## src/rtl/mult_result_bcd.sv

```systemverilog
// Captures a multiplier product on each ready rise and converts it to
// three packed BCD digits with a sequential double-dabble engine.
module mult_result_bcd #(
  parameter int WIDTH = 9,
  parameter int CNT_W = 4
) (
  input  logic             clk,
  input  logic             reset,
  input  logic [WIDTH-1:0] mult_result,
  input  logic             mult_ready,
  input  logic             clr_overrun,
  output logic [3:0]       bcd_hundreds,
  output logic [3:0]       bcd_tens,
  output logic [3:0]       bcd_ones,
  output logic             done,
  output logic             busy,
  output logic             overrun
);

  typedef enum logic [1:0] {
    S_IDLE,
    S_SHIFT,
    S_DONE
  } state_t;

  state_t           r_state;
  state_t           w_next;
  logic             r_ready_q;
  logic             w_rise;
  logic             w_last;
  logic [WIDTH-1:0] r_shift;
  logic [11:0]      r_acc;
  logic [11:0]      w_adj;
  logic [CNT_W-1:0] r_cnt;
  logic [11:0]      r_digits;
  logic             r_done;
  logic             r_ovr;

  assign w_rise = mult_ready & ~r_ready_q;
  assign w_last = (r_cnt == CNT_W'(WIDTH - 1));

  always_comb begin
    w_adj = r_acc;
    for (int i = 0; i < 3; i++) begin
      if (r_acc[4*i +: 4] >= 4'd5)
        w_adj[4*i +: 4] = r_acc[4*i +: 4] + 4'd3;
    end
  end

  always_ff @(posedge clk or posedge reset) begin
    if (reset) r_state <= S_IDLE;
    else       r_state <= w_next;
  end

  always_comb begin
    w_next = r_state;
    unique case (r_state)
      S_IDLE:  if (w_rise) w_next = S_SHIFT;
      S_SHIFT: if (w_last) w_next = S_DONE;
      S_DONE:  w_next = S_IDLE;
      default: w_next = S_IDLE;
    endcase
  end

  always_comb begin
    busy = (r_state != S_IDLE);
  end

  // Ready_q resets high so a ready already asserted is not a rise.
  always_ff @(posedge clk or posedge reset) begin
    if (reset) begin
      r_ready_q <= 1'b1;
      r_shift   <= '0;
      r_acc     <= '0;
      r_cnt     <= '0;
      r_digits  <= '0;
      r_done    <= 1'b0;
      r_ovr     <= 1'b0;
    end else begin
      r_ready_q <= mult_ready;
      r_done    <= (r_state == S_DONE);
      if (w_rise && r_state != S_IDLE) r_ovr <= 1'b1;
      else if (clr_overrun)            r_ovr <= 1'b0;
      unique case (r_state)
        S_IDLE: begin
          if (w_rise) begin
            r_shift <= mult_result;
            r_acc   <= '0;
            r_cnt   <= '0;
          end
        end
        S_SHIFT: begin
          {r_acc, r_shift} <= {w_adj, r_shift} << 1;
          r_cnt <= r_cnt + CNT_W'(1);
        end
        S_DONE:  r_digits <= r_acc;
        default: ;
      endcase
    end
  end

  assign bcd_hundreds = r_digits[11:8];
  assign bcd_tens     = r_digits[7:4];
  assign bcd_ones     = r_digits[3:0];
  assign done         = r_done;
  assign overrun      = r_ovr;

endmodule

```

## config.mk

```make
export PLATFORM = asap7
export DESIGN_NAME = mult_result_bcd
export DESIGN_NICKNAME = d
export VERILOG_FILES = /design/src/rtl/mult_result_bcd.sv
export SDC_FILE = /design/constraint.sdc
export NUM_CORES = 1
export LEC_CHECK = 0
export ABC_AREA = 1
export BUFFER_PORTS_ARGS = -buffer_cell BUFx4_ASAP7_75t_R
export CORE_UTILIZATION = 40
export CORNER = TC
export CTS_CLUSTER_SIZE = 40
export DETAILED_ROUTE_END_ITERATION = 10
export GPL_TIMING_DRIVEN = 0
export PLACE_DENSITY = 0.64
export REMOVE_ABC_BUFFERS = 1
export SLEW_MARGIN = 20
export SYNTH_ARGS = -nofsm -noshare
export SYNTH_HDL_FRONTEND = slang
export SYNTH_SLANG_ARGS = --single-unit
```

## constraint.sdc

```tcl
# times in ps, capacitances in fF
create_clock -name clk -period 520 [get_ports clk]
set_input_delay 130 -clock clk [delete_from_list [all_inputs] [get_ports clk]]
set_output_delay 130 -clock clk [all_outputs]
set_load 1 [all_outputs]
```

==> impl_metrics.tcl, run 1 <==
set metrics [dict create \
    outcome "finished clean" \
    hold_start "r_acc[11]" \
    diodes 0 \
    setup_viol 0 \
    max_slew_margin 0.628 \
    cts.sinks 42 \
    wl_m4_microns 23 \
    r2r_slack_ps 176 \
    powerDensity_nw_per_um2 12900 \
    worstHoldPathCells 1 \
    final_layout_size_suffix_gt1_frac 0.296 \
    design.core.area_sq_um 79.9 \
    synth_flop_cell "DFFASRHQNx1" \
    peakVddDrop_uv 2970 \
    slew_viol_final 0 \
    syn_area_per_cell_sq_um 0.151 \
    period_share 0.686 \
    die_area_sq_um 121 \
    hold_buffers 0 \
    worstSetupPathType "reg2out" \
    arrival_ps 227 \
    rows 33 \
    wl_per_cell_microns 1.39 \
    synthTopCellsByArea "DFFASRHQNx1 49%, OAI21x1 13%, OA21x2 4.7%, NAND2x1 4.6%, NOR2x1 4.6%" \
    pin_count 28 \
    die_w_microns 11.0 \
    ys_types 25 \
    yosys_warnings 1 \
    drc 0 \
    postSynthCellCount 215 \
    synth_top_cell_by_area "DFFASRHQNx1" \
    grt_pass1_vias 1903 \
    period_minus_slack_ps 357 \
    cts_buffer_depth 2 \
    fin_worst_skew_ps 6.39 \
    routabilityCongestion 0.495 \
    p_leak_uw 0.0256 \
    dr.first_iter.drc_count 39 \
    ys_async_sr_fraction 1.00 \
    num_vias 1981 \
    hold_class "reg2reg" \
    tightest_slew_ps 119 \
    syn_to_final_growth_pct 21.0 \
    synth_seq_cells 42 \
    cts-htree-levels 2 \
    drv_cap 0 \
    synth_area_sq_um 32.4 \
    final_nets 296 \
    drt_pass1_iterations 2 \
    ys_seq_area_frac 0.491 \
    cts_setup_buffers 0 \
    whs_ps 54.1 \
    root_buffer "BUFx2" \
    initial_core_util 0.406 \
    cts_made_buffers 5 \
    n_fill_cell 429 \
    final_area_sq_um 39.2 \
    drt-vias-per-instance 5.66 \
    finalHoldViolations 0 \
    required_ps 390 \
    final_core_util 0.491 \
    ff2ff_path_depth 6 \
    seq_area_sq_um 15.9 \
    synth_top_cell_area_share 0.491 \
    rr_startpoint "r_state[0]" \
    clock_latency_ps 56 \
    synth_common_cells "42 x DFFASRHQNx1, 36 x OAI21x1, 24 x INVx1" \
    cts.repair.resized 0 \
    yosysMostFrequentCell "DFFASRHQNx1" \
    grt_pass1_wl_microns 828 \
    place_inst 342 \
    setup_tns_ps 0 \
    m3_length_microns 241 \
    hold-path-endpoint "r_acc[11]" \
    place_hpwl_microns 356 \
    cp-end-kind "output port" \
    clk_pin_slew_ps 42 \
    start_kind "flip-flop" \
    critPathMaxFanout 11 \
    cts_tree "done" \
    placed_cell_area_sq_um 38.5 \
    multi_input_area_sq_um 14.1 \
    final_cells 350 \
    rsz0062_at_grt "no" \
    fmax_mhz 2800 \
    grt.overflow.total 0 \
    grt_max_degree 26 \
    wl_microns 485 \
    ant_nets 0 \
    grtUsageTotal 0.0520 \
    crit_path_start "r_state[0]" \
    numPortBuffers 27 \
    die_h_microns 11.0 \
    drt-m2-wl_microns 204 \
    r2r_end "r_cnt[3]" \
]
## report_power, final
group / switching, uW / internal (uW) / total, uW
Combinational: 134 / 127 / 261
Sequential: 46.6 / 147 / 193
Clock: 32.0 / 17.9 / 49.9
## logic make-up (layout without fill, tap and decap cells)
| family | count (synthesis) | in the layout | share of synthesized area |
|---|---|---|---|
| AO/OA/AOI/OAI | 71 | 71 | 0.243 |
| AND/OR/NAND/NOR | 58 | 58 | 0.166 |
| flip-flops | 42 | 42 | 0.491 |
| buffers and inverters | 38 | 66 | 0.0733 |
| XOR/XNOR | 5 | 5 | 0.0247 |
| other | 1 | 42 | 0.00135 |
## worst max-delay path, cell delays in order, from the launching register on
cell,delay [ps]
DFFASRHQNx1,108
NAND2x2,33
BUFx4,31
## through the flow
stage | power [uW] | worst slack [ps]
floorplan | 404 | 189
global placement | 450 | 134
detailed placement | 460 | 182
CTS | 508 | 163
global route | 527 | 156
finish | 504 | 163
## worst max path at each step
stage                       to  depth (start not counted)
floorplan           r_shift[1]                          4
CTS                       busy                          2
finish                    busy                          2
detailed placement    r_cnt[3]                          6
global placement      r_acc[2]                          5
global route              busy                          2
## registers in the layout (all words and copies together), names as in the netlist
name,count
overrun,1
r_digits,12
r_state,2
r_ready_q,1
done,1
r_acc,12
r_cnt,4
r_shift,9
## layer usage
metal,global-route usage,part of all wire,up-vias
M7,0,0,-
M6,0,0,0
M5,0.0179,0.029,0
M4,0.0175,0.047,18
M3,0.103,0.50,64
M2,0.117,0.42,1121
M1,-,-,778
## cell usage in the layout, fill, tap and decap left out
| cell type | count |
|---|---|
| DFFASRHQNx1 | 42 |
| TIEHIx1 | 42 |
| OAI21x1 | 36 |
| BUFx4 | 27 |
| INVx1 | 23 |
| NAND2x1 | 17 |
| NOR2x1 | 17 |
| OA21x2 | 15 |
| OR2x2 | 10 |
| AO21x1 | 9 |
| AND2x2 | 8 |
| AOI21x1 | 7 |
| BUFx2 | 5 |
| INVx3 | 3 |
| INVx2 | 3 |
| OAI22x1 | 3 |
| XNOR2x2 | 3 |
| BUFx6f | 3 |
| NAND2x2 | 2 |
| XOR2x2 | 2 |
| AND3x1 | 1 |
| NOR3x1 | 1 |
| AO32x1 | 1 |
| NOR2x2 | 1 |
| NAND3x1 | 1 |
| BUFx8 | 1 |
| BUFx16f | 1 |
## layout make-up
class / count / area share
Sequential cell: 42 / 0.406
Timing Repair Buffer: 31 / 0.0896
Clock buffer: 6 / 0.0138
Tie cell: 42 / 0.0468
Multi-Input combinational cell: 134 / 0.359
Inverter: 27 / 0.0320
Tap cell: 66 / 0.0491
Clock inverter: 2 / 0.00372
Power figures use the tool's default switching activity.
==> inputs of run 2 (changes only) <==
- PLACE_DENSITY: 0.64 -> 0.66
- clock period: 520 -> 299 ps (I/O delays scaled with it)
==> run 2 against run 1 <==
Effect of this change: clock power up 56%; global-route usage shrank 0.072 points; die area unchanged; sequential cell count unchanged; non-clock buffer count increased by 5.
==> impl_metrics.tcl, run 2 (synthesis gave the netlist of run 1 again) <==
set metrics [dict create \
    outcome "finished clean" \
    syn_to_final_growth_pct 21.9 \
    die_h_microns 11.0 \
    drv_cap 0 \
    clk_pin_slew_ps 34 \
    routabilityCongestion 0.501 \
    ant_nets 0 \
    cts.sinks 42 \
    place_hpwl_microns 361 \
    grt_max_degree 26 \
    final_layout_size_suffix_gt1_frac 0.303 \
    drt-vias-per-instance 5.59 \
    wl_per_cell_microns 1.34 \
    rr_startpoint "r_state[0]" \
    final_nets 301 \
    fmax_mhz 3560 \
    dr.first_iter.drc_count 27 \
    grt_pass1_vias 1854 \
    drc 0 \
    r2r_slack_ps 26 \
    rsz0062_at_grt "no" \
    powerDensity_nw_per_um2 22100 \
    arrival_ps 206 \
    slowest_stage "DFFASRHQNx1" \
    cpPeakStageDelay_ps 72 \
    crit_path_start "r_state[0]" \
    worstHoldPathCells 1 \
    cts-htree-levels 2 \
    hold_buffers 0 \
    hold_class "in2reg" \
    final_area_sq_um 39.5 \
    r2r_end "r_acc[10]" \
    setup_tns_ps 0 \
    top_regs "r_acc (12), r_digits (12), r_shift (9)" \
    ff2ff_path_depth 7 \
    die_area_sq_um 121 \
    wl_microns 472 \
    finalPower_uw 874 \
    required_ps 224 \
    highest_layer "M5" \
    grt_pass1_wl_microns 813 \
    critPathMaxFanout 10 \
    grt.overflow.total 0 \
    max_slew_margin 0.655 \
    cts_setup_buffers 4 \
    fin_worst_skew_ps 4.90 \
    finalHoldViolations 0 \
    seq_area_sq_um 15.9 \
    hold-path-endpoint "r_ready_q" \
    cts_tree "done" \
    hold_start "mult_ready" \
    root_buffer "BUFx2" \
    clock_latency_ps 53 \
    setup_viol 0 \
    period_minus_slack_ps 281 \
    final_cell_mix "42 x DFFASRHQNx1, 42 x TIEHIx1, 36 x OAI21x1" \
    grtUsageTotal 0.0513 \
    slew_viol_final 0 \
    path_cells "BUFx3 -> NAND2x2 -> BUFx4" \
    num_vias 1975 \
    numPortBuffers 27 \
    cts.repair.resized 0 \
    cts_made_buffers 5 \
    rows 33 \
    drt_pass1_iterations 2 \
    pin_count 28 \
    cp-end-kind "output port" \
    design.core.area_sq_um 79.9 \
    tightest_slew_ps 110 \
    period_share 0.939 \
    m3_length_microns 233 \
    die_w_microns 11.0 \
    worstSetupPathType "reg2out" \
    wl_m4_microns 30 \
    n_fill_cell 415 \
    multi_input_area_sq_um 14.1 \
    cts_buffer_depth 2 \
    placed_cell_area_sq_um 38.6 \
    drt-m2-wl_microns 193 \
    peakVddDrop_uv 4930 \
    start_kind "flip-flop" \
    p_leak_uw 0.0262 \
    initial_core_util 0.406 \
    diodes 0 \
]
## run 2: cell count changes in the layout (fill, tap and decap cells not counted)
cell     previous run  this run
BUFx10              0         2
BUFx16f             1         0
BUFx3               0         4
INVx3               3         1
## run 2: critical path, delay by kind of cell (launching register included)
kind,cells,cell delay [ps]
buffers and inverters,2,62
AND/OR/NAND/NOR,1,19
flip-flops,1,72
## run 2: routing by layer
| layer | GRT usage | up-vias |
|---|---|---|
| M1 | - | 786 |
| M2 | 0.115 | 1090 |
| M3 | 0.101 | 81 |
| M4 | 0.0182 | 18 |
| M5 | 0.0168 | 0 |
| M6 | 0 | 0 |
| M7 | 0 | - |
## run 2: worst max path at each step
stage / endpoint / slack (ps) / cells after the start
2_1_floorplan: r_shift[1] / -11 / 4
3_3_place_gp: r_acc[6] / -46 / 4
3_5_place_dp: r_cnt[3] / -39 / 6
4_1_cts: busy / 17 / 3
5_1_grt: busy / 8 / 3
6_report: busy / 18 / 3
## run 2: stage by stage
stage               worst slack, ps  utilization  hold WS [ps]  std cells
floorplan                     -11.4            -          54.8        245
global route                   8.07        0.495          20.6        353
finish                         18.2        0.495          25.7        353
global placement              -45.5        0.473          56.3        338
CTS                            16.9        0.495          23.3        353
detailed placement            -38.6        0.484          56.6        343
## run 2: layout make-up
class	instances	area share
Tap cell	66	0.0487
Sequential cell	42	0.403
Tie cell	42	0.0465
Clock buffer	6	0.0137
Inverter	27	0.0317
Timing Repair Buffer	36	0.100
Multi-Input combinational cell	134	0.356
## run 2: power by group
part | leakage (uW) | switching, uW | internal [uW] | total [uW]
combinational | 0.0186 | 240 | 227 | 467
sequential | 0.00702 | 73.6 | 255 | 329
clock | 0.000580 | 49.4 | 28.4 | 77.8
